[config.mk]
export PLATFORM = asap7
export DESIGN_NAME = vram_rect_fill
export DESIGN_NICKNAME = d
export VERILOG_FILES = /design/src/rtl/vram_rect_fill.sv
export SDC_FILE = /design/constraint.sdc
export NUM_CORES = 1
export LEC_CHECK = 0
export ABC_CLOCK_PERIOD_IN_PS = 480
export BUFFER_PORTS_ARGS = -buffer_cell BUFx2_ASAP7_75t_R
export CAP_MARGIN = 20
export CORE_MARGIN = 2
export CORE_UTILIZATION = 50
export CORNER = BC
export CTS_CLUSTER_SIZE = 14
export DETAILED_ROUTE_END_ITERATION = 12
export PLACE_DENSITY_LB_ADDON = 0.25
export SYNTH_ARGS = -nofsm -noshare
export SYNTH_HDL_FRONTEND = slang
export SYNTH_SLANG_ARGS = --single-unit
[constraint.sdc]
# times in ps, capacitances in fF
create_clock -name clk -period 480 [get_ports clk]
set_input_delay 72 -clock clk [delete_from_list [all_inputs] [get_ports clk]]
set_output_delay 72 -clock clk [all_outputs]
set_load 1 [all_outputs]
[src/rtl/vram_rect_fill.sv]
// Rectangle-fill engine: clips one (x,y,w,h,colour) command to the framebuffer
// and streams it into the VRAM write port, one pixel per clock, row-major.
module vram_rect_fill #(
  parameter int FB_WIDTH  = 256,
  parameter int FB_HEIGHT = 240
) (
  input  logic        clk,
  input  logic        reset,
  input  logic        cmd_valid,
  output logic        cmd_ready,
  input  logic [9:0]  cmd_x,
  input  logic [9:0]  cmd_y,
  input  logic [9:0]  cmd_w,
  input  logic [9:0]  cmd_h,
  input  logic [11:0] cmd_color,
  output logic [15:0] vram_write_addr,
  output logic [15:0] vram_write_data,
  output logic        vram_write_en,
  output logic        busy,
  output logic        done
);

  localparam int          SH    = $clog2(FB_WIDTH);
  localparam logic [10:0] FBW11 = 11'(FB_WIDTH);
  localparam logic [10:0] FBH11 = 11'(FB_HEIGHT);
  localparam logic [15:0] FBW16 = 16'(FB_WIDTH);

  typedef enum logic [1:0] {
    S_IDLE,
    S_SETUP,
    S_FILL,
    S_DONE
  } state_t;

  state_t r_state;
  state_t w_state_nxt;

  logic [9:0]  r_x;
  logic [9:0]  r_y;
  logic [9:0]  r_w;
  logic [9:0]  r_h;
  logic [11:0] r_color;

  logic [10:0] r_col;
  logic [10:0] r_row;
  logic [10:0] r_wcm1;
  logic [15:0] r_base;
  logic [15:0] r_addr;
  logic [15:0] r_data;
  logic        r_en;
  logic        r_busy;
  logic        r_done;

  logic [10:0] w_col_nxt;
  logic [10:0] w_row_nxt;
  logic [10:0] w_wcm1_nxt;
  logic [15:0] w_base_nxt;
  logic [15:0] w_addr_nxt;
  logic [15:0] w_data_nxt;
  logic        w_en_nxt;
  logic        w_busy_nxt;
  logic        w_done_nxt;

  logic        w_accept;
  logic [10:0] w_x11;
  logic [10:0] w_y11;
  logic [10:0] w_w11;
  logic [10:0] w_h11;
  logic [10:0] w_xroom;
  logic [10:0] w_yroom;
  logic [10:0] w_wc;
  logic [10:0] w_hc;
  logic        w_empty;
  logic [15:0] w_row_base;

  assign cmd_ready = (r_state == S_IDLE) && !reset;
  assign w_accept  = cmd_valid && cmd_ready;

  // 11-bit clip arithmetic so x/y beyond the screen never wrap
  assign w_x11   = {1'b0, r_x};
  assign w_y11   = {1'b0, r_y};
  assign w_w11   = {1'b0, r_w};
  assign w_h11   = {1'b0, r_h};
  assign w_xroom = FBW11 - w_x11;
  assign w_yroom = FBH11 - w_y11;
  assign w_wc    = (w_w11 < w_xroom) ? w_w11 : w_xroom;
  assign w_hc    = (w_h11 < w_yroom) ? w_h11 : w_yroom;
  assign w_empty = (r_w == 10'd0) || (r_h == 10'd0) ||
                   (w_x11 >= FBW11) || (w_y11 >= FBH11);

  assign w_row_base = ({6'd0, r_y} << SH) + {6'd0, r_x};

  always_ff @(posedge clk or posedge reset) begin
    if (reset) begin
      r_state <= S_IDLE;
    end else begin
      r_state <= w_state_nxt;
    end
  end

  always_comb begin
    w_state_nxt = r_state;
    w_col_nxt   = r_col;
    w_row_nxt   = r_row;
    w_wcm1_nxt  = r_wcm1;
    w_base_nxt  = r_base;
    w_addr_nxt  = r_addr;
    w_data_nxt  = r_data;
    w_en_nxt    = r_en;
    w_busy_nxt  = r_busy;
    w_done_nxt  = 1'b0;
    unique case (r_state)
      S_IDLE: begin
        w_en_nxt = 1'b0;
        if (w_accept) begin
          w_busy_nxt  = 1'b1;
          w_state_nxt = S_SETUP;
        end
      end
      S_SETUP: begin
        if (w_empty) begin
          w_done_nxt  = 1'b1;
          w_state_nxt = S_DONE;
        end else begin
          w_en_nxt    = 1'b1;
          w_addr_nxt  = w_row_base;
          w_base_nxt  = w_row_base;
          w_data_nxt  = {4'h0, r_color};
          w_col_nxt   = w_wc - 11'd1;
          w_wcm1_nxt  = w_wc - 11'd1;
          w_row_nxt   = w_hc - 11'd1;
          w_state_nxt = S_FILL;
        end
      end
      S_FILL: begin
        if (r_col != 11'd0) begin
          w_addr_nxt = r_addr + 16'd1;
          w_col_nxt  = r_col - 11'd1;
        end else if (r_row != 11'd0) begin
          // row wrap stays back-to-back: next row start comes from row_base
          w_base_nxt = r_base + FBW16;
          w_addr_nxt = r_base + FBW16;
          w_col_nxt  = r_wcm1;
          w_row_nxt  = r_row - 11'd1;
        end else begin
          w_en_nxt    = 1'b0;
          w_done_nxt  = 1'b1;
          w_state_nxt = S_DONE;
        end
      end
      S_DONE: begin
        w_en_nxt    = 1'b0;
        w_busy_nxt  = 1'b0;
        w_state_nxt = S_IDLE;
      end
      default: begin
        w_en_nxt    = 1'b0;
        w_busy_nxt  = 1'b0;
        w_state_nxt = S_IDLE;
      end
    endcase
  end

  always_ff @(posedge clk or posedge reset) begin
    if (reset) begin
      r_x     <= '0;
      r_y     <= '0;
      r_w     <= '0;
      r_h     <= '0;
      r_color <= '0;
    end else if (w_accept) begin
      r_x     <= cmd_x;
      r_y     <= cmd_y;
      r_w     <= cmd_w;
      r_h     <= cmd_h;
      r_color <= cmd_color;
    end
  end

  always_ff @(posedge clk or posedge reset) begin
    if (reset) begin
      r_col  <= '0;
      r_row  <= '0;
      r_wcm1 <= '0;
      r_base <= '0;
      r_addr <= '0;
      r_data <= '0;
      r_en   <= 1'b0;
      r_busy <= 1'b0;
      r_done <= 1'b0;
    end else begin
      r_col  <= w_col_nxt;
      r_row  <= w_row_nxt;
      r_wcm1 <= w_wcm1_nxt;
      r_base <= w_base_nxt;
      r_addr <= w_addr_nxt;
      r_data <= w_data_nxt;
      r_en   <= w_en_nxt;
      r_busy <= w_busy_nxt;
      r_done <= w_done_nxt;
    end
  end

  assign vram_write_addr = r_addr;
  assign vram_write_data = r_data;
  assign vram_write_en   = r_en;
  assign busy            = r_busy;
  assign done            = r_done;

endmodule
[asap7_excerpts/config.mk]
# Some lines of asap7/config.mk
# The design's config.mk overrides what is set with ?=.
export DONT_USE_CELLS          = *x1p*_ASAP7* *xp*_ASAP7*
export DONT_USE_CELLS          += SDF* ICG*
export PLACE_DENSITY ?= 0.60
export MIN_ROUTING_LAYER       ?= M2
export MIN_CLK_ROUTING_LAYER   ?= M4
export MAX_ROUTING_LAYER       ?= M7
[asap7_excerpts/tech.lef]
# Some lines of asap7/lef/asap7_tech_1x_201209.lef
LAYER M2
  TYPE ROUTING ;
  DIRECTION HORIZONTAL ;
  WIDTH 0.018 ;
  PITCH 0.045 0.036 ;
END M2
LAYER M3
  TYPE ROUTING ;
  DIRECTION VERTICAL ;
  PITCH 0.036 ;
  WIDTH 0.018 ;
END M3
LAYER M4
  TYPE ROUTING ;
  DIRECTION HORIZONTAL ;
  PITCH 0.048 ;
  WIDTH 0.024 ;
END M4
LAYER M5
  TYPE ROUTING ;
  DIRECTION VERTICAL ;
  PITCH 0.048 ;
  WIDTH 0.024 ;
END M5
LAYER M6
  TYPE ROUTING ;
  DIRECTION HORIZONTAL ;
  PITCH 0.064 ;
  WIDTH 0.032 ;
END M6
LAYER M7
  TYPE ROUTING ;
  DIRECTION VERTICAL ;
  PITCH 0.064 ;
  WIDTH 0.032 ;
  TYPE ROUTING ;
  DIRECTION VERTICAL ;
END M7
# Some lines of asap7/lef/asap7sc7p5t_28_R_1x_220121a.lef
SITE asap7sc7p5t
  CLASS CORE ;
  SIZE 0.054 BY 0.270 ;
END asap7sc7p5t
[asap7_excerpts/setRC.tcl]
# Some lines of asap7/setRC.tcl
# kohm/um and fF/um, for estimates until the routed wires are extracted.
set_layer_rc -layer M2 -resistance 4.62311E-02 -capacitance 1.84542E-01
set_layer_rc -layer M3 -resistance 3.63251E-02 -capacitance 1.53955E-01
set_layer_rc -layer M4 -resistance 2.03083E-02 -capacitance 1.89434E-01
set_layer_rc -layer M5 -resistance 1.93005E-02 -capacitance 1.71593E-01
set_layer_rc -layer M6 -resistance 1.18619E-02 -capacitance 1.76146E-01
set_layer_rc -layer M7 -resistance 1.25311E-02 -capacitance 1.47030E-01
set_wire_rc -signal -resistance 3.23151E-02 -capacitance 1.73323E-01
set_wire_rc -clock -resistance 5.13971E-02 -capacitance 1.44549E-01
[asap7_excerpts/cells.lib]
/* An excerpt, not the whole library; the values are those that the flow read. It holds, for a
   selection of cell families, the type with the most instances after synthesis of run 1. Some cells
   of the worst setup path after layout of run 1 are included. Some of that path's arcs have their
   delay table, with only the index points near the path's slews and loads. Where several tables fit
   an arc's edges, the slowest sets its delay; tables that set no delay on this path are left out.
   Further tables are examples, with their first few index points only. All files have the units and
   conditions of the first. Other cells, attributes and tables are omitted. */
/* asap7/lib/NLDM/asap7sc7p5t_AO_RVT_FF_nldm_211120.lib.gz */
library (asap7sc7p5t_AO_RVT_FF_nldm_211120) {
  delay_model : table_lookup;
  capacitive_load_unit (1,ff);
  leakage_power_unit : "1pW";
  time_unit : "1ps";
  voltage_unit : "1V";
  nom_temperature : 0;
  nom_voltage : 0.77;
  operating_conditions (PVT_0P77V_0C) {
    process : 1;
    temperature : 0;
    voltage : 0.77;
  }
  lu_table_template (delay_template_7x7_x1) {
    variable_1 : input_net_transition;
    variable_2 : total_output_net_capacitance;
  }
  cell (AO21x1_ASAP7_75t_R) {
    area : 0.08748;
    leakage_power () {
      value : 82.0151;
    }
    pin (Y) {
      direction : output;
      function : "(A1 * A2) + (B)";
      max_capacitance : 46.08;
    }
    pin (A1) {
      direction : input;
      capacitance : 0.620008;
    }
    pin (A2) {
      direction : input;
      capacitance : 0.634173;
    }
    pin (B) {
      direction : input;
      capacitance : 0.634463;
    }
  }
  cell (AO221x1_ASAP7_75t_R) {
    area : 0.1458;
    pin (Y) {
      direction : output;
      function : "(A1 * A2) + (B1 * B2) + (C)";
      max_capacitance : 46.08;
      timing () {
        related_pin : "B1";
        timing_sense : positive_unate;
        timing_type : combinational;
        when : "(A1 * !A2 * B2 * !C)";
        cell_fall (delay_template_7x7_x1) {
          index_1 ("20, 40, 80");
          index_2 ("0.72, 1.44, 2.88");
          values ( \
            "22.983, 25.516, 29.7602", \
            "27.4806, 30.0588, 34.447", \
            "33.7214, 36.3988, 40.7846" \
          );
        }
      }
    }
    pin (A1) {
      direction : input;
      capacitance : 0.524398;
    }
    pin (A2) {
      direction : input;
      capacitance : 0.490212;
    }
    pin (B1) {
      direction : input;
      capacitance : 0.570435;
    }
    pin (B2) {
      direction : input;
      capacitance : 0.537586;
    }
    pin (C) {
      direction : input;
      capacitance : 0.534412;
    }
  }
  cell (AOI221x1_ASAP7_75t_R) {
    area : 0.20412;
    pin (Y) {
      direction : output;
      function : "(!A1 * !B1 * !C) + (!A1 * !B2 * !C) + (!A2 * !B1 * !C) + (!A2 * !B2 * !C)";
      max_capacitance : 46.08;
      timing () {
        related_pin : "B2";
        timing_sense : negative_unate;
        timing_type : combinational;
        when : "(A1 * !A2 * B1 * !C)";
        cell_rise (delay_template_7x7_x1) {
          index_1 ("10, 20");
          index_2 ("1.44, 2.88, 5.76");
          values ( \
            "13.9264, 19.3774, 30.2737", \
            "16.2399, 21.8185, 32.6634" \
          );
        }
      }
    }
    pin (A1) {
      direction : input;
      capacitance : 0.975663;
    }
    pin (A2) {
      direction : input;
      capacitance : 0.929709;
    }
    pin (B1) {
      direction : input;
      capacitance : 0.978058;
    }
    pin (B2) {
      direction : input;
      capacitance : 0.937198;
    }
    pin (C) {
      direction : input;
      capacitance : 0.953341;
    }
  }
}
/* asap7/lib/NLDM/asap7sc7p5t_OA_RVT_FF_nldm_211120.lib.gz */
library (asap7sc7p5t_OA_RVT_FF_nldm_211120) {
  cell (OA21x2_ASAP7_75t_R) {
    area : 0.10206;
    leakage_power () {
      value : 118.393;
    }
    pin (Y) {
      direction : output;
      function : "(A1 * B) + (A2 * B)";
      max_capacitance : 92.16;
    }
    pin (A1) {
      direction : input;
      capacitance : 0.618357;
    }
    pin (A2) {
      direction : input;
      capacitance : 0.64849;
    }
    pin (B) {
      direction : input;
      capacitance : 0.636321;
    }
  }
}
/* asap7/lib/NLDM/asap7sc7p5t_SIMPLE_RVT_FF_nldm_211120.lib.gz */
library (asap7sc7p5t_SIMPLE_RVT_FF_nldm_250407) {
  lu_table_template (delay_template_7x7) {
    variable_1 : input_net_transition;
    variable_2 : total_output_net_capacitance;
  }
  cell (AND5x2_ASAP7_75t_R) {
    area : 0.2916;
    pin (Y) {
      direction : output;
      function : "(A * B * C * D * E)";
      max_capacitance : 368.64;
      timing () {
        related_pin : "B";
        timing_sense : positive_unate;
        timing_type : combinational;
        cell_rise (delay_template_7x7) {
          index_1 ("40, 80, 160");
          index_2 ("5.76, 11.52, 23.04");
          values ( \
            "39.056, 48.2331, 64.4644", \
            "43.8366, 53.1289, 69.6511", \
            "50.2132, 59.4996, 75.936" \
          );
        }
      }
    }
    pin (A) {
      direction : input;
      capacitance : 1.08663;
    }
    pin (B) {
      direction : input;
      capacitance : 1.0386;
    }
    pin (C) {
      direction : input;
      capacitance : 1.07039;
    }
    pin (D) {
      direction : input;
      capacitance : 1.03709;
    }
    pin (E) {
      direction : input;
      capacitance : 1.02537;
    }
  }
  cell (NAND2x1_ASAP7_75t_R) {
    area : 0.08748;
    cell_leakage_power : 73.0228;
    leakage_power () {
      value : 73.0228;
    }
    pin (Y) {
      direction : output;
      function : "(!A) + (!B)";
      max_capacitance : 46.08;
    }
    pin (A) {
      direction : input;
      capacitance : 1.07898;
    }
    pin (B) {
      direction : input;
      capacitance : 1.08055;
    }
  }
  cell (NAND3x2_ASAP7_75t_R) {
    area : 0.2916;
    pin (Y) {
      direction : output;
      function : "(!A) + (!B) + (!C)";
      max_capacitance : 92.16;
      timing () {
        related_pin : "C";
        timing_sense : negative_unate;
        timing_type : combinational;
        cell_fall (delay_template_7x7) {
          index_1 ("10, 20");
          index_2 ("1.44, 2.88");
          values ( \
            "7.80662, 9.36532", \
            "8.77053, 10.4668" \
          );
        }
      }
    }
    pin (A) {
      direction : input;
      capacitance : 2.8911;
    }
    pin (B) {
      direction : input;
      capacitance : 2.82094;
    }
    pin (C) {
      direction : input;
      capacitance : 2.6173;
    }
  }
  cell (OR5x1_ASAP7_75t_R) {
    area : 0.11664;
    pin (Y) {
      direction : output;
      function : "(A) + (B) + (C) + (D) + (E)";
      max_capacitance : 46.08;
      timing () {
        related_pin : "E";
        timing_sense : positive_unate;
        timing_type : combinational;
        cell_fall (delay_template_7x7) {
          index_1 ("10, 20");
          index_2 ("0.72, 1.44, 2.88");
          values ( \
            "32.3439, 35.5111, 40.6736", \
            "33.7983, 36.968, 42.1233" \
          );
        }
      }
    }
    pin (A) {
      direction : input;
      capacitance : 0.56734;
    }
    pin (B) {
      direction : input;
      capacitance : 0.522478;
    }
    pin (C) {
      direction : input;
      capacitance : 0.520474;
    }
    pin (D) {
      direction : input;
      capacitance : 0.52088;
    }
    pin (E) {
      direction : input;
      capacitance : 0.561649;
    }
  }
  cell (XNOR2x1_ASAP7_75t_R) {
    area : 0.17496;
    pin (Y) {
      direction : output;
      function : "(A * B) + (!A * !B)";
      max_capacitance : 46.08;
      timing () {
        related_pin : "B";
        timing_sense : positive_unate;
        timing_type : combinational;
        when : "A";
        cell_rise (delay_template_7x7) {
          index_1 ("10, 20");
          index_2 ("0.72, 1.44");
          values ( \
            "15.2475, 16.6891", \
            "16.9695, 18.4264" \
          );
        }
      }
    }
    pin (A) {
      direction : input;
      capacitance : 1.68122;
    }
    pin (B) {
      direction : input;
      capacitance : 1.69924;
    }
  }
}
/* asap7/lib/NLDM/asap7sc7p5t_SEQ_RVT_FF_nldm_220123.lib */
library (asap7sc7p5t_SEQ_RVT_FF_nldm_220123) {
  lu_table_template (delay_template_7x7) {
    variable_1 : input_net_transition;
    variable_2 : total_output_net_capacitance;
  }
  power_lut_template (passive_power_template_7x1) {
    variable_1 : input_transition_time;
  }
  cell (DFFASRHQNx1_ASAP7_75t_R) {
    area : 0.37908;
    leakage_power () {
      value : 190.671;
    }
    pin (QN) {
      direction : output;
      function : "IQN";
      max_capacitance : 46.08;
      timing () {
        related_pin : "CLK";
        timing_sense : non_unate;
        timing_type : rising_edge;
        cell_rise (delay_template_7x7) {
          index_1 ("10, 20");
          index_2 ("5.76, 11.52");
          values ( \
            "57.5094, 74.0094", \
            "60.2201, 76.7139" \
          );
        }
      }
    }
    pin (CLK) {
      direction : input;
      capacitance : 0.503152;
      internal_power () {
        when : "(!D * !RESETN * !SETN * !QN)";
        rise_power (passive_power_template_7x1) {
          index_1 ("5, 10, 20");
          values ( \
            "0.3345, 0.32966, 0.324972" \
          );
        }
      }
    }
    pin (D) {
      direction : input;
      capacitance : 0.623429;
    }
    pin (RESETN) {
      direction : input;
      capacitance : 0.802909;
    }
    pin (SETN) {
      direction : input;
      capacitance : 1.16446;
    }
    ff (IQN,IQNN) {
      clear : "!SETN";
      clocked_on : "CLK";
      next_state : "!D";
      preset : "!RESETN";
    }
  }
}
Yosys cells after proc, flatten, opt, wreduce, memory -nomap -nowiden

Index checks and enable logic that the tools add are counted.

Add/subtract/negate cells: 9
$lt $le $gt $ge: 4
Equality and inequality tests: 9
Multiplexer cells: 31
Bitwise logic cells: 1
Reductions and logical operators: 20

Operator list:

| cell                    | number |
|---|---|
| $mux W11                | 8 |
| $mux W16                | 4 |
| $pmux W16 S2            | 2 |
| $pmux W11 S2            | 2 |
| $sub A11 B1 Y11 const B | 4 |
| $lt A10 B11 Y1          | 2 |
| $reduce_bool A11 Y1     | 2 |
| $logic_not A10 Y1       | 2 |
| $add A16 B1 Y16 const B | 1 |
| $add A16 B10 Y16        | 1 |
| $add A16 B9 Y16 const B | 1 |
| $sub A8 B10 Y11 const A | 1 |
| $sub A9 B10 Y11 const A | 1 |
| $ge A10 B8 Y1 const B   | 1 |
| $ge A10 B9 Y1 const B   | 1 |
| $ne A2 B2 Y1 const B    | 5 |
| $reduce_and A3 Y1       | 3 |
| $mux W1                 | 8 |
| $pmux W2 S4             | 1 |
| $mux W2                 | 3 |
| $eq A2 B2 Y1 const B    | 2 |
| $pmux W1 S2             | 2 |
| $reduce_and A2 Y1       | 2 |
| $reduce_and A4 Y1       | 1 |
| other kinds (10)        | 14 |

Register bits: 134
Input bits: 55
Output and inout bits: 36
Word-level logic and storage cells: 89

Logic depth before layout (Yosys ltp)

Gate-level depths: netlist of run 1.

Depth in word-level cells: 6
Mapped depth: 14
Depth with buffers taken out: 11

Least setup slack after synthesis of run 1

No wires, ideal clock.

Path kind: input port to flip-flop
Start point: input port reset
End point: register r_w[1]
Setup time: 14.7 ps
Arrival time: 500.6 ps
Required time: 465.3 ps
Slack: -35.3 ps
Cell stages on the path: 7
Path buffers: 2
Cells stage by stage: INVx1 > AND3x1 > BUFx2 > NAND2x1 > BUFx2 > NAND2x1 > OA21x2

Cells in the longest elaborated chain, start to end: 3

Ends and longest elaborated chain:

| item                       | line | text |
|---|---|---|
| start, declared            | 8    | `input logic reset,` |
| $logic_not A1 Y1 (no line) | n/a  |  |
| $logic_and A1 B1 Y1        | 76   | `assign cmd_ready = (r_state == S_IDLE) && !reset;` |
| $logic_and A1 B1 Y1        | 77   | `assign w_accept = cmd_valid && cmd_ready;` |
| end signal, assigned       | 174  | `r_w <= cmd_w;` |
| end, declared              | 40   | `logic [9:0] r_w;` |

Every way passes these cells.
A chain may end at the register's enable or synchronous reset.

Worst setup path after layout of run 1

Start point: register r_y[0]
End point: register r_row[9]

Cells in the longest elaborated chain, start to end: 6

Ends and longest elaborated chain:

| item                   | line | text |
|---|---|---|
| start, declared        | 39   | `logic [9:0] r_y;` |
| start signal, assigned | 173  | `r_y <= cmd_y;` |
| $sub A8 B10 Y11        | 85   | `assign w_yroom = FBH11 - w_y11;` |
| $lt A10 B11 Y1         | 87   | `assign w_hc = (w_h11 < w_yroom) ? w_h11 : w_yroom;` |
| $mux W11               | 87   |  |
| $sub A11 B1 Y11        | 131  | `w_row_nxt = w_hc - 11'd1;` |
| $mux W11               | 121  | `if (w_empty) begin` |
| $pmux W11 S2           | 112  | `unique case (r_state)` |
| end signal, assigned   | 193  | `r_row <= w_row_nxt;` |
| end, declared          | 45   | `logic [10:0] r_row;` |

Parallel ways exist; a longest one is shown, timed or not. The select of a mux whose other input is x is not followed.

Cells and area after synthesis of run 1, for the excerpt's cell types

Cells by type:

| library cell     | number | area of all instances (um2) |
|---|---|---|
| DFFASRHQNx1      | 134    | 50.797 |
| OA21x2           | 105    | 10.716 |
| NAND2x1          | 88     | 7.698 |
| AO21x1           | 81     | 7.086 |
| AO221x1          | 6      | 0.875 |
| AOI221x1         | 2      | 0.408 |
| XNOR2x1          | 2      | 0.350 |
| AND5x2           | 1      | 0.292 |
| NAND3x2          | 1      | 0.292 |
| OR5x1            | 1      | 0.117 |
| other types (44) | 457    | 44.994 |
| total            | 878    | 123.624 |

Worst setup path after layout of run 1, arc by arc

With extracted wires. A load is pins plus wire; the timer also models wire resistance, so a delay can differ from the table's value at that load.

Path kind: flip-flop to flip-flop
Launch clock arrival: 61.9 ps

Arcs:

| library cell | arc     | transitions | wire delay to the input (ps) | input slew (ps) | load capacitance (fF) | arc delay (ps) | output arrival (ps) |
|---|---|---|---|---|---|---|---|
| DFFASRHQNx1  | CLK->QN | rise->rise  | 0.0                          | 12.5            | 8.93                  | 67.0           | 128.9 |
| AND4x1       | A->Y    | rise->rise  | 0.5                          | 64.1            | 10.52                 | 58.6           | 188.0 |
| OR2x6        | B->Y    | rise->rise  | 1.0                          | 71.3            | 4.19                  | 30.7           | 219.7 |
| NAND3x2      | C->Y    | rise->fall  | 0.5                          | 11.0            | 2.71                  | 9.3            | 229.4 |
| OR5x1        | E->Y    | fall->fall  | 0.1                          | 17.6            | 2.44                  | 40.0           | 269.6 |
| AO211x2      | C->Y    | fall->fall  | 0.4                          | 21.1            | 7.97                  | 29.4           | 299.4 |
| AO221x1      | B1->Y   | fall->fall  | 0.5                          | 25.1            | 1.61                  | 27.1           | 327.0 |
| AOI221x1     | B2->Y   | fall->rise  | 0.1                          | 14.2            | 3.71                  | 23.4           | 350.4 |
| AND5x2       | B->Y    | rise->rise  | 0.5                          | 42.4            | 3.45                  | 35.5           | 386.4 |
| AND4x2       | C->Y    | rise->rise  | 0.4                          | 18.5            | 2.45                  | 30.2           | 417.1 |
| XNOR2x1      | B->Y    | rise->rise  | 0.1                          | 15.2            | 0.74                  | 16.2           | 433.4 |
| AO21x2       | A2->Y   | rise->rise  | 0.1                          | 17.3            | 0.77                  | 17.3           | 450.7 |

Arrival time: 450.8 ps
Required time: 526.5 ps
Slack: 75.7 ps

==> results of run 1 <==
## cells by family (layout without fill, tap and decap cells)
group           after synthesis  in the layout  synth area share, %
compound gates              302            302                 26.8
simple gates                245            245                 18.6
buf+inv                     146            205                 7.04
flops                       134            134                 41.1
xor+xnor                     46             46                 5.99
fa+ha+maj                     3              3                0.377
other cells                   2            138               0.0708
## cells in the final DEF, fill, tap and decap left out, drive strengths merged, types with 24 or more instances in the layout
cell type  count
AO21          82
AOI21         25
TIEHI        134
INV           89
OR3           28
AND2          33
DFFASRHQN    134
OA21         105
NAND2         88
AND3          28
XNOR2         35
BUF          116
OA211         30
NOR2          24
## layout make-up
type,count,area share [%]
multi-input cells,596,45.9
flip-flops and latches,134,36.4
repair buffers,95,5.13
tie cells,138,4.32
clock buffers,21,2.81
inverters,79,2.49
well taps,114,2.38
clock inverters,10,0.626
## metal layers
metal | GRT usage [%] | wire length [um] | up-vias
M1 | - | - | 3237
M2 | 19.3 | 1000 | 4843
M3 | 14.3 | 1140 | 529
M4 | 3.46 | 328 | 40
M5 | 1.53 | 46 | 0
M6 | 0 | 0 | 0
M7 | 0 | 0 | -
## per-stage QoR
stage | setup WS (ps) | std cells
floorplan | 115 | 1014
global placement | 88.0 | 1155
detailed placement | 82.0 | 1156
CTS | 77.4 | 1187
global route | 67.1 | 1187
finish | 75.7 | 1187
## registers in the layout, summed over array words and instances (netlist names)
signal           flops
r_state              2
busy                 1
r_wcm1              11
r_color             12
vram_write_data     12
r_w                 10
r_h                 10
r_base              16
r_x                 10
r_row               11
r_col               11
vram_write_addr     16
vram_write_en        1
done                 1
r_y                 10
## final timing paths
path	slack [ps]	cells past startpoint	to	start
min	15	2	vram_write_data[3]	reset
max reg2reg	76	11	r_row[9]	r_y[0]
min in group clk	21	3	r_w[0]	cmd_w[0]
max in group asynchronous	351	3	r_wcm1[5]	reset
max	76	11	r_row[9]	r_y[0]
min reg2reg	40	1	r_wcm1[4]	r_wcm1[4]
## worst register-to-register path, stage delays in order, from the launching register on
cell and delay (ps):
DFFASRHQNx1 67, AND4x1 59, OR2x6 32, NAND3x2 10, OR5x1 40, AO211x2 30
AO221x1 28, AOI221x1 23, AND5x2 36, AND4x2 31, XNOR2x1 16, AO21x2 17
## power by group
group / internal, W / total, W / leakage (nW) / switching (W)
registers: 0.000697 / 0.000948 / 15.6 / 0.000251
logic: 0.000854 / 0.00155 / 52.6 / 0.000697
clock network: 0.000238 / 0.000420 / 4.33 / 0.000182
total: 0.00179 / 0.00292 / 72.5 / 0.00113
==> metrics.log, run 1 <==
[metrics] Hold Vio Cnt, Final: 0
[metrics] RSZ-0062 raised after global routing: no
[metrics] worst vdd ir: 5.08 mV
[metrics] Slew headroom: 40.4%
[metrics] count of input and output buffers: 86
[metrics] Layout Skew: 5.22 ps
[metrics] mean routed wirelength per cell: 2.12 um
[metrics] share of layout cells above drive strength 1: 34.9%
[metrics] chain of cells forming the critical path: AND4x1, OR2x6, NAND3x2, OR5x1, AO211x2, AO221x1, AOI221x1, AND5x2, AND4x2, XNOR2x1, AO21x2
[metrics] post-cts hold buffer count: 0
[metrics] setup violation total in the final timing report: 0
[metrics] sum of buffers and inverters on the critical path: 0
[metrics] Synth Cell Area: 124 sq um
[metrics] multi-input gate area in the final layout: 64.1 sq um
[metrics] post-CTS setup buffer count: 0
[metrics] type of the worst setup path: register to register
[metrics] Worst path slowest cell: DFFASRHQNx1
[metrics] Layout Area Growth over Synthesis: 13.0%
[metrics] total via count in the routed design: 8649
[metrics] Syn Area/Cell: 0.141 sq um
[metrics] Min Clock Period, post-route: 404 ps
[metrics] library cell occupying the most area in the post-synthesis netlist: DFFASRHQNx1
[metrics] WP data required: 527 ps
[metrics] H-tree depth: 4
[metrics] Design Area, Final: 140 sq um
[metrics] source-to-sink clock delay at the later pin of the worst-skew pair: 63 ps
[metrics] Routed WL: 2520 um
[metrics] P per Cell Area: 20900 nW/um^2
[metrics] area of the die: 389 sq um
[metrics] Critical Path Source Type: register
[metrics] number of clock buffers inserted by TritonCTS: 17
[metrics] count of instances resized after the clock tree is built: 0
[metrics] total chip power: 0.00292 W
[metrics] maximum clock rate: 2.47 GHz
[metrics] fin crit share: 84.2%
[metrics] ANT cells: 0
[metrics] final-layout setup total negative slack: 0 ps
[metrics] fraction of registers with async set/reset: 100%
[metrics] kind of end point of the critical path: register
[metrics] Sinks on Clock Net: 134
[metrics] number of buffers on the longest clock path: 2
[metrics] distinct cell type count after synthesis: 54
[metrics] most repeated cell in the gate-level netlist after synthesis: DFFASRHQNx1
[metrics] synthesis-stage register bit count: 134
[metrics] CTS tree: built
[metrics] Starting DRT DRC Count: 170
[metrics] width of the die: 19.7 um
[metrics] first-pass GRT wire length: 4040 um
[metrics] area taken by flip-flops and latches: 50.8 sq um
[metrics] clk slew on worst S/H paths: 14 ps
[metrics] DR DRC count: 0
[metrics] fraction of synthesized cell area taken by the top area cell type: 41.1%
[metrics] number of placement rows: 57
[metrics] GRT Util Overall: 7.83%
[metrics] instance area after placement: 135 sq um
[metrics] overall overflow remaining after global route: 0
[metrics] core region area: 241 sq um
[metrics] count of nets after finishing: 1117
[metrics] end-of-flow core utilization: 58.0%
[metrics] number of top-level design ports: 91
[metrics] total number of yosys warnings: 1
[metrics] ranking of synthesized cells by area: DFFASRHQNx1 41%, OA21x2 8.7%, NAND2x1 6.2%
[metrics] ANT nets after route: 0
[metrics] largest net degree at the start of global routing: 116
[metrics] critical path fanouts, max: 10
[metrics] Post-Syn Instances: 878
[metrics] number of iterations in the first detailed-routing pass: 4
[metrics] placed wire-length estimate: 1840 um
[metrics] number of vias per cell after detailed routing: 7.29
[metrics] Leak Pwr: 72.5 nW
[metrics] FILL cells: 1259
[metrics] family with the most delay on the worst path: simple AND/OR/NAND/NOR gates
[metrics] most instantiated cells after synthesis: 134 x DFFASRHQNx1, 105 x OA21x2, 88 x NAND2x1
[metrics] chip height: 19.7 um
[metrics] worst hold slack after final layout: 15.0 ps
[metrics] global placement routability congestion: 0.566
[metrics] maximum capacitance violations: 0
[metrics] longest individual stage delay on the worst path: 67 ps
[metrics] max-slew violation total from the final report: 0
[metrics] predominant post-synthesis flop cell: DFFASRHQNx1
[metrics] transition time of the tightest slew-check pin: 191 ps
[metrics] Critical Path AT: 451 ps
[metrics] CTS Root Cell: BUFx4
[metrics] initial core utilization: 51.3%
[metrics] post-synthesis sequential area ratio: 41.1%
[metrics] vias in the first global route: 7643
[metrics] outcome: finished, final reports clean
[metrics] worst min-delay path class: input port to async pin
No activity file was read; power rests on OpenSTA's default activity.
==> inputs of run 2 (changes only) <==
--- a/config.mk
+++ b/config.mk
@@ -5,7 +5,7 @@
 export SDC_FILE = /design/constraint.sdc
 export NUM_CORES = 1
 export LEC_CHECK = 0
-export ABC_CLOCK_PERIOD_IN_PS = 480
+export ABC_CLOCK_PERIOD_IN_PS = 360
 export BUFFER_PORTS_ARGS = -buffer_cell BUFx2_ASAP7_75t_R
 export CAP_MARGIN = 20
 export CORE_MARGIN = 2
==> constraint.sdc (replaced) <==
# times in ps, capacitances in fF
create_clock -name clk -period 360 [get_ports clk]
set_input_delay 54 -clock clk [delete_from_list [all_inputs] [get_ports clk]]
set_output_delay 54 -clock clk [all_outputs]
set_load 1 [all_outputs]
==> run 2 against run 1 <==
  * Clock power rose by 38%
  * Die area is the same
  * Wire length down 0.16%
  * Hold slack worse by 11 ps
  * Critical endpoint unchanged
==> metrics.log, run 2 (synthesis gave the netlist of run 1 again) <==
[metrics] largest net degree at the start of global routing: 86 (was 116)
[metrics] number of vias per cell after detailed routing: 7.25 (was 7.29)
[metrics] GRT Util Overall: 7.73% (was 7.83%)
[metrics] final-layout setup total negative slack: 0 ps (unchanged)
[metrics] ANT nets after route: 0 (unchanged)
[metrics] CP Launch Point: r_y[0] (unchanged)
[metrics] fin crit share: 97.9% (was 84.2%)
[metrics] overall overflow remaining after global route: 0 (unchanged)
[metrics] worst hold slack after final layout: 3.98 ps (was 15.0 ps)
[metrics] count of nets after finishing: 1150 (was 1117)
[metrics] number of buffers on the longest clock path: 2 (unchanged)
[metrics] Layout Area Growth over Synthesis: 15.7% (was 13.0%)
[metrics] global placement routability congestion: 0.575 (was 0.566)
[metrics] worst min-delay path class: input port to register (was input port to async pin)
[metrics] source-to-sink clock delay at the later pin of the worst-skew pair: 63 ps (about the same)
[metrics] area taken by flip-flops and latches: 50.8 sq um (unchanged)
[metrics] hold path start: cmd_w[0]
[metrics] mean routed wirelength per cell: 2.06 um (was 2.12 um)
[metrics] Min Clock Period, post-route: 353 ps (was 404 ps)
[metrics] initial core utilization: 51.3% (unchanged)
[metrics] kind of end point of the critical path: register (unchanged)
[metrics] share of layout cells above drive strength 1: 36.9% (was 34.9%)
[metrics] maximum capacitance violations: 0 (unchanged)
[metrics] clk slew on worst S/H paths: 13 ps (was 14 ps)
[metrics] vias in the first global route: 7699 (was 7643)
[metrics] chip height: 19.7 um (unchanged)
[metrics] FILL cells: 1307 (was 1259)
[metrics] end-of-flow core utilization: 59.4% (was 58.0%)
[metrics] RSZ-0062 raised after global routing: no (unchanged)
[metrics] H-tree depth: 4 (unchanged)
[metrics] Slew headroom: 51.0% (was 40.4%)
[metrics] setup slack of the most critical reg-to-reg path: 7 ps (was 76 ps)
[metrics] CTS Root Cell: BUFx4 (unchanged)
[metrics] Critical Path AT: 398 ps (was 451 ps)
[metrics] total via count in the routed design: 8839 (was 8649)
[metrics] Leak Pwr: 75.5 nW (was 72.5 nW)
[metrics] critical path fanouts, max: 9 (was 10)
[metrics] multi-input gate area in the final layout: 64.3 sq um (was 64.1 sq um)
[metrics] P per Cell Area: 27800 nW/um^2 (was 20900 nW/um^2)
[metrics] transition time of the tightest slew-check pin: 157 ps (was 191 ps)
[metrics] number of placement rows: 57 (unchanged)
[metrics] worst vdd ir: 6.76 mV (was 5.08 mV)
[metrics] Routed WL: 2520 um (about the same)
[metrics] Layout Skew: 4.72 ps (was 5.22 ps)
[metrics] Endpoint, Worst Hold: r_w[0]
[metrics] count of instances resized after the clock tree is built: 0 (unchanged)
[metrics] total chip power: 0.00398 W (was 0.00292 W)
[metrics] hold path cells: 3
[metrics] count of input and output buffers: 86 (unchanged)
[metrics] max-slew violation total from the final report: 0 (unchanged)
[metrics] Critical Path Source Type: register (unchanged)
[metrics] width of the die: 19.7 um (unchanged)
[metrics] DR DRC count: 0 (unchanged)
[metrics] number of top-level design ports: 91 (unchanged)
[metrics] outcome: finished, final reports clean (unchanged)
[metrics] ANT cells: 0 (unchanged)
[metrics] CTS tree: built (unchanged)
[metrics] commonest cells after routing, fill and taps aside: 134 x DFFASRHQNx1, 134 x TIEHIx1, 105 x OA21x2 (unchanged)
[metrics] Sinks on Clock Net: 134 (unchanged)
[metrics] maximum clock rate: 2.84 GHz (was 2.47 GHz)
[metrics] area of the die: 389 sq um (unchanged)
[metrics] capture instance of the worst register-to-register path: r_row[9] (unchanged)
[metrics] cells on worst reg2reg path: 12 (was 11)
[metrics] type of the worst setup path: register to register (unchanged)
[metrics] DP Cell Count: 1185 (was 1156)
[metrics] placed wire-length estimate: 1860 um (was 1840 um)
[metrics] setup violation total in the final timing report: 0 (unchanged)
[metrics] core region area: 241 sq um (unchanged)
[metrics] filler-free cell count of the finished design: 1220 (was 1187)
[metrics] Hold Vio Cnt, Final: 0 (unchanged)
[metrics] launch point of the worst reg-to-reg path: r_y[0] (unchanged)
[metrics] first-pass GRT wire length: 3970 um (was 4040 um)
[metrics] number of clock buffers inserted by TritonCTS: 17 (unchanged)
[metrics] number of iterations in the first detailed-routing pass: 4 (unchanged)
[metrics] Starting DRT DRC Count: 272 (was 170)
[metrics] WP data required: 405 ps (was 527 ps)
==> run 2: changes by cell type in the layout (fill, tap and decap cells not counted) <==
cell     change
BUFx12       -1
BUFx3       +28
BUFx6f       +2
AO211x2      +1
INVx4        -1
BUFx8        +4
==> run 2: area by class of cell <==
cell class	instances	share of cell area, %
multi-input cells	597	45.0
flip-flops and latches	134	35.5
repair buffers	127	7.03
tie cells	138	4.22
clock buffers	22	2.97
inverters	79	2.44
well taps	114	2.32
clock inverters	9	0.550
==> run 2: layer usage <==
layer	routed length, um	vias up	GRT usage, %	share of wire, %
M1	-	3310	-	-
M2	969	4925	18.7	39
M7	0	-	0	0
M3	1130	565	14.1	45
M4	363	39	3.60	14
M5	51	0	1.71	2.0
M6	0	0	0	0
==> run 2: stage by stage <==
stage,setup slack (ps),instance area [sq um]
CTS,5.20,143
global placement,13.8,138
detailed placement,11.1,138
floorplan,3.76,130
global route,0.865,143
finish,7.47,143
==> run 2: what timing repair did <==
item / 4_1_cts / 5_1_grt
setup buffers: 0 / 1
setup endpoints to repair: 0 / 2
hold buffers: 1 / 1
endpoints found under the hold margin: 6 / 1
==> run 2: worst max-delay path by stage <==
stage               slack, ps  endpoint
global placement           14  r_row[9]
CTS                         5  r_row[9]
global route              0.9  r_col[4]
finish                      7  r_row[9]
detailed placement         11  r_row[9]
floorplan                   4  r_col[7]
==> run 2: report_power, final <==
group	internal [W]	total [W]	leakage [nW]	switching [W]
clock network	0.000339	0.000578	4.56	0.000239
logic	0.00120	0.00221	55.3	0.00102
registers	0.000928	0.00119	15.6	0.000258
==> run 2: critical path, stage by stage, from the launching register on <==
cell and delay [ps]:
DFFASRHQNx1 46, AND4x1 23, BUFx3 21, OA21x2 25, OA31x2 24, OA222x2 29, AO211x2 25, AND3x1 20
OA31x2 23, AND5x2 33, AND4x2 30, XNOR2x1 16, AO21x2 17
==> inputs of run 3 (changes only) <==
--- a/config.mk
+++ b/config.mk
@@ -5,7 +5,7 @@
 export SDC_FILE = /design/constraint.sdc
 export NUM_CORES = 1
 export LEC_CHECK = 0
-export ABC_CLOCK_PERIOD_IN_PS = 360
+export ABC_CLOCK_PERIOD_IN_PS = 440
 export BUFFER_PORTS_ARGS = -buffer_cell BUFx2_ASAP7_75t_R
 export CAP_MARGIN = 20
 export CORE_MARGIN = 2
@@ -13,7 +13,7 @@
 export CORNER = BC
 export CTS_CLUSTER_SIZE = 14
 export DETAILED_ROUTE_END_ITERATION = 12
-export PLACE_DENSITY_LB_ADDON = 0.25
+export PLACE_DENSITY = 0.71
 export SYNTH_ARGS = -nofsm -noshare
 export SYNTH_HDL_FRONTEND = slang
 export SYNTH_SLANG_ARGS = --single-unit
==> constraint.sdc (replaced) <==
# times in ps, capacitances in fF
create_clock -name clk -period 440 [get_ports clk]
set_input_delay 66 -clock clk [delete_from_list [all_inputs] [get_ports clk]]
set_output_delay 66 -clock clk [all_outputs]
set_load 1 [all_outputs]
==> run 3 against run 2 <==
  * Cell count down 2.3%
  * Count of clock-buffer cells in the layout up 1
  * Sequential power down 14%
  * Via count down 2.7%
  * Clock skew up 0.17 ps
  * Register-to-register slack better by 44 ps
  * Critical path depth down 1
  * Power down 19%
  * Hold slack better by 8.5 ps
  * First-iteration DRC count up 19%
  * Wire length up 0.79%
==> metrics.log, run 3 (synthesis gave the netlist of run 1 again) <==
[metrics] total via count in the routed design: 8603 (was 8839)
[metrics] maximum capacitance violations: 0 (unchanged)
[metrics] kind of end point of the critical path: register (unchanged)
[metrics] number of placement rows: 57 (unchanged)
[metrics] source-to-sink clock delay at the later pin of the worst-skew pair: 64 ps (was 63 ps)
[metrics] area taken by flip-flops and latches: 50.8 sq um (unchanged)
[metrics] Slew headroom: 48.4% (was 51.0%)
[metrics] Min Clock Period, post-route: 389 ps (was 353 ps)
[metrics] worst min-delay path class: input port to async pin (was input port to register)
[metrics] width of the die: 19.7 um (unchanged)
[metrics] transition time of the tightest slew-check pin: 165 ps (was 157 ps)
[metrics] number of top-level design ports: 91 (unchanged)
[metrics] Starting DRT DRC Count: 325 (was 272)
[metrics] Critical Path AT: 436 ps (was 398 ps)
[metrics] largest net degree at the start of global routing: 56 (was 86)
[metrics] count of input and output buffers: 86 (unchanged)
[metrics] critical path fanouts, max: 10 (was 9)
[metrics] longest individual stage delay on the worst path: 56 ps (was 46 ps)
[metrics] type of the worst setup path: register to register (unchanged)
[metrics] Layout Skew: 4.89 ps (was 4.72 ps)
[metrics] maximum clock rate: 2.57 GHz (was 2.84 GHz)
[metrics] first-pass GRT wire length: 4010 um (was 3970 um)
[metrics] global placement routability congestion: 0.576 (was 0.575)
[metrics] chain of cells forming the critical path: AND4x1, OR2x6, NAND3x2, OR5x1, AO211x2, AO221x1, AOI221x1, AND5x2, AND4x2, XNOR2x1, AO21x2 (was AND4x1, BUFx3, OA21x2, OA31x2, OA222x2, AO211x2, AND3x1, OA31x2, AND5x2, AND4x2, XNOR2x1, AO21x2)
[metrics] chip height: 19.7 um (unchanged)
[metrics] Critical Path Source Type: register (unchanged)
[metrics] ANT nets after route: 0 (unchanged)
[metrics] area of the die: 389 sq um (unchanged)
[metrics] M2 wire length: 1020 um (was 969 um)
[metrics] core region area: 241 sq um (unchanged)
[metrics] commonest cells after routing, fill and taps aside: 134 x DFFASRHQNx1, 134 x TIEHIx1, 105 x OA21x2 (unchanged)
[metrics] DR DRC count: 0 (unchanged)
[metrics] count of nets after finishing: 1121 (was 1150)
[metrics] Design Area, Final: 140 sq um (was 143 sq um)
[metrics] fin crit share: 88.4% (was 97.9%)
[metrics] total M3 wirelength after detailed routing: 1120 um (was 1130 um)
[metrics] Layout Area Growth over Synthesis: 13.4% (was 15.7%)
[metrics] ANT cells: 0 (unchanged)
[metrics] clk slew on worst S/H paths: 14 ps (was 13 ps)
[metrics] H-tree depth: 4 (unchanged)
[metrics] mean routed wirelength per cell: 2.13 um (was 2.06 um)
[metrics] number of vias per cell after detailed routing: 7.22 (was 7.25)
[metrics] Hold Vio Cnt, Final: 0 (unchanged)
[metrics] post-cts hold buffer count: 0 (was 1)
[metrics] max-slew violation total from the final report: 0 (unchanged)
[metrics] GRT Util Overall: 7.87% (was 7.73%)
[metrics] multi-input gate area in the final layout: 64.1 sq um (was 64.3 sq um)
[metrics] final-layout setup total negative slack: 0 ps (unchanged)
[metrics] P per Cell Area: 22900 nW/um^2 (was 27800 nW/um^2)
[metrics] count of instances resized after the clock tree is built: 0 (unchanged)
[metrics] CTS Root Cell: BUFx4 (unchanged)
[metrics] placed wire-length estimate: 1840 um (was 1860 um)
[metrics] worst vdd ir: 5.55 mV (was 6.76 mV)
[metrics] initial core utilization: 51.3% (unchanged)
[metrics] M4 Routed Length: 356 um (was 363 um)
[metrics] vias in the first global route: 7644 (was 7699)
[metrics] RSZ-0062 raised after global routing: no (unchanged)
[metrics] Sinks on Clock Net: 134 (unchanged)
[metrics] Leak Pwr: 72.9 nW (was 75.5 nW)
[metrics] FILL cells: 1312 (was 1307)
[metrics] number of buffers on the longest clock path: 2 (unchanged)
[metrics] number of iterations in the first detailed-routing pass: 4 (unchanged)
[metrics] total chip power: 0.00321 W (was 0.00398 W)
[metrics] setup violation total in the final timing report: 0 (unchanged)
[metrics] WP data required: 487 ps (was 405 ps)
[metrics] Worst path slowest cell: DFFASRHQNx1 (unchanged)
[metrics] post-CTS setup buffer count: 0 (unchanged)
[metrics] outcome: finished, final reports clean (unchanged)
[metrics] Routed WL: 2540 um (was 2520 um)
[metrics] overall overflow remaining after global route: 0 (unchanged)
[metrics] share of layout cells above drive strength 1: 35.3% (was 36.9%)
[metrics] instance area after placement: 135 sq um (was 138 sq um)
[metrics] CTS tree: built (unchanged)
[metrics] number of clock buffers inserted by TritonCTS: 17 (unchanged)
run 3: cell types whose count changed in the layout (fill, tap and decap cells not counted):
cell	delta
BUFx3	-24
BUFx8	-3
BUFx6f	-2
INVx3	-2
INVx4	+2
AO211x2	-1
BUFx12	+1
BUFx2	+1
run 3: area by class of cell:
class	count	area share [%]
inverters	79	2.48
tie cells	138	4.30
flip-flops and latches	134	36.2
clock inverters	9	0.582
well taps	114	2.37
multi-input cells	596	45.7
clock buffers	23	2.97
repair buffers	99	5.36
run 3: final timing paths:
check	from	end	slack, ps	depth (start not counted)
min in group clk	cmd_w[0]	r_w[0]	14	3
hold reg to reg	r_wcm1[4]	r_wcm1[4]	39	1
max in group asynchronous	reset	vram_write_addr[1]	316	3
hold / removal	reset	r_color[3]	12	2
setup / recovery	r_y[1]	r_row[9]	51	11
setup reg to reg	r_y[1]	r_row[9]	51	11
run 3: worst max-delay path: cells and delay by family (launching register included):
family | cells | cell delay [ps]
compound gates | 4 | 98
xor+xnor | 1 | 16
flops | 1 | 56
simple gates | 6 | 200
run 3: metal layers:
metal  global-route usage [%]  part of all wire (%)  vias to the layer above
M2                       19.3                    40                     4797
M7                          0                     0                        -
M4                       4.34                    14                       42
M3                       13.8                    44                      515
M5                       1.53                   1.8                        0
M1                          -                     -                     3249
M6                          0                     0                        0
run 3: per-stage QoR:
step	setup WS, ps	std cells	hold slack (ps)	util, %
CTS	53.4	1192	13.3	58.2
global route	43.5	1192	10.8	58.2
finish	51.2	1192	12.5	58.2
floorplan	81.4	1014	37.6	-
detailed placement	58.1	1160	39.1	56.1
global placement	62.3	1159	39.0	56.1
run 3: power by group:
group	leakage, nW	switching, W	internal [W]
combinational	52.9	0.000780	0.000940
sequential	15.6	0.000257	0.000760
clock	4.49	0.000199	0.000272
total	72.9	0.00124	0.00197
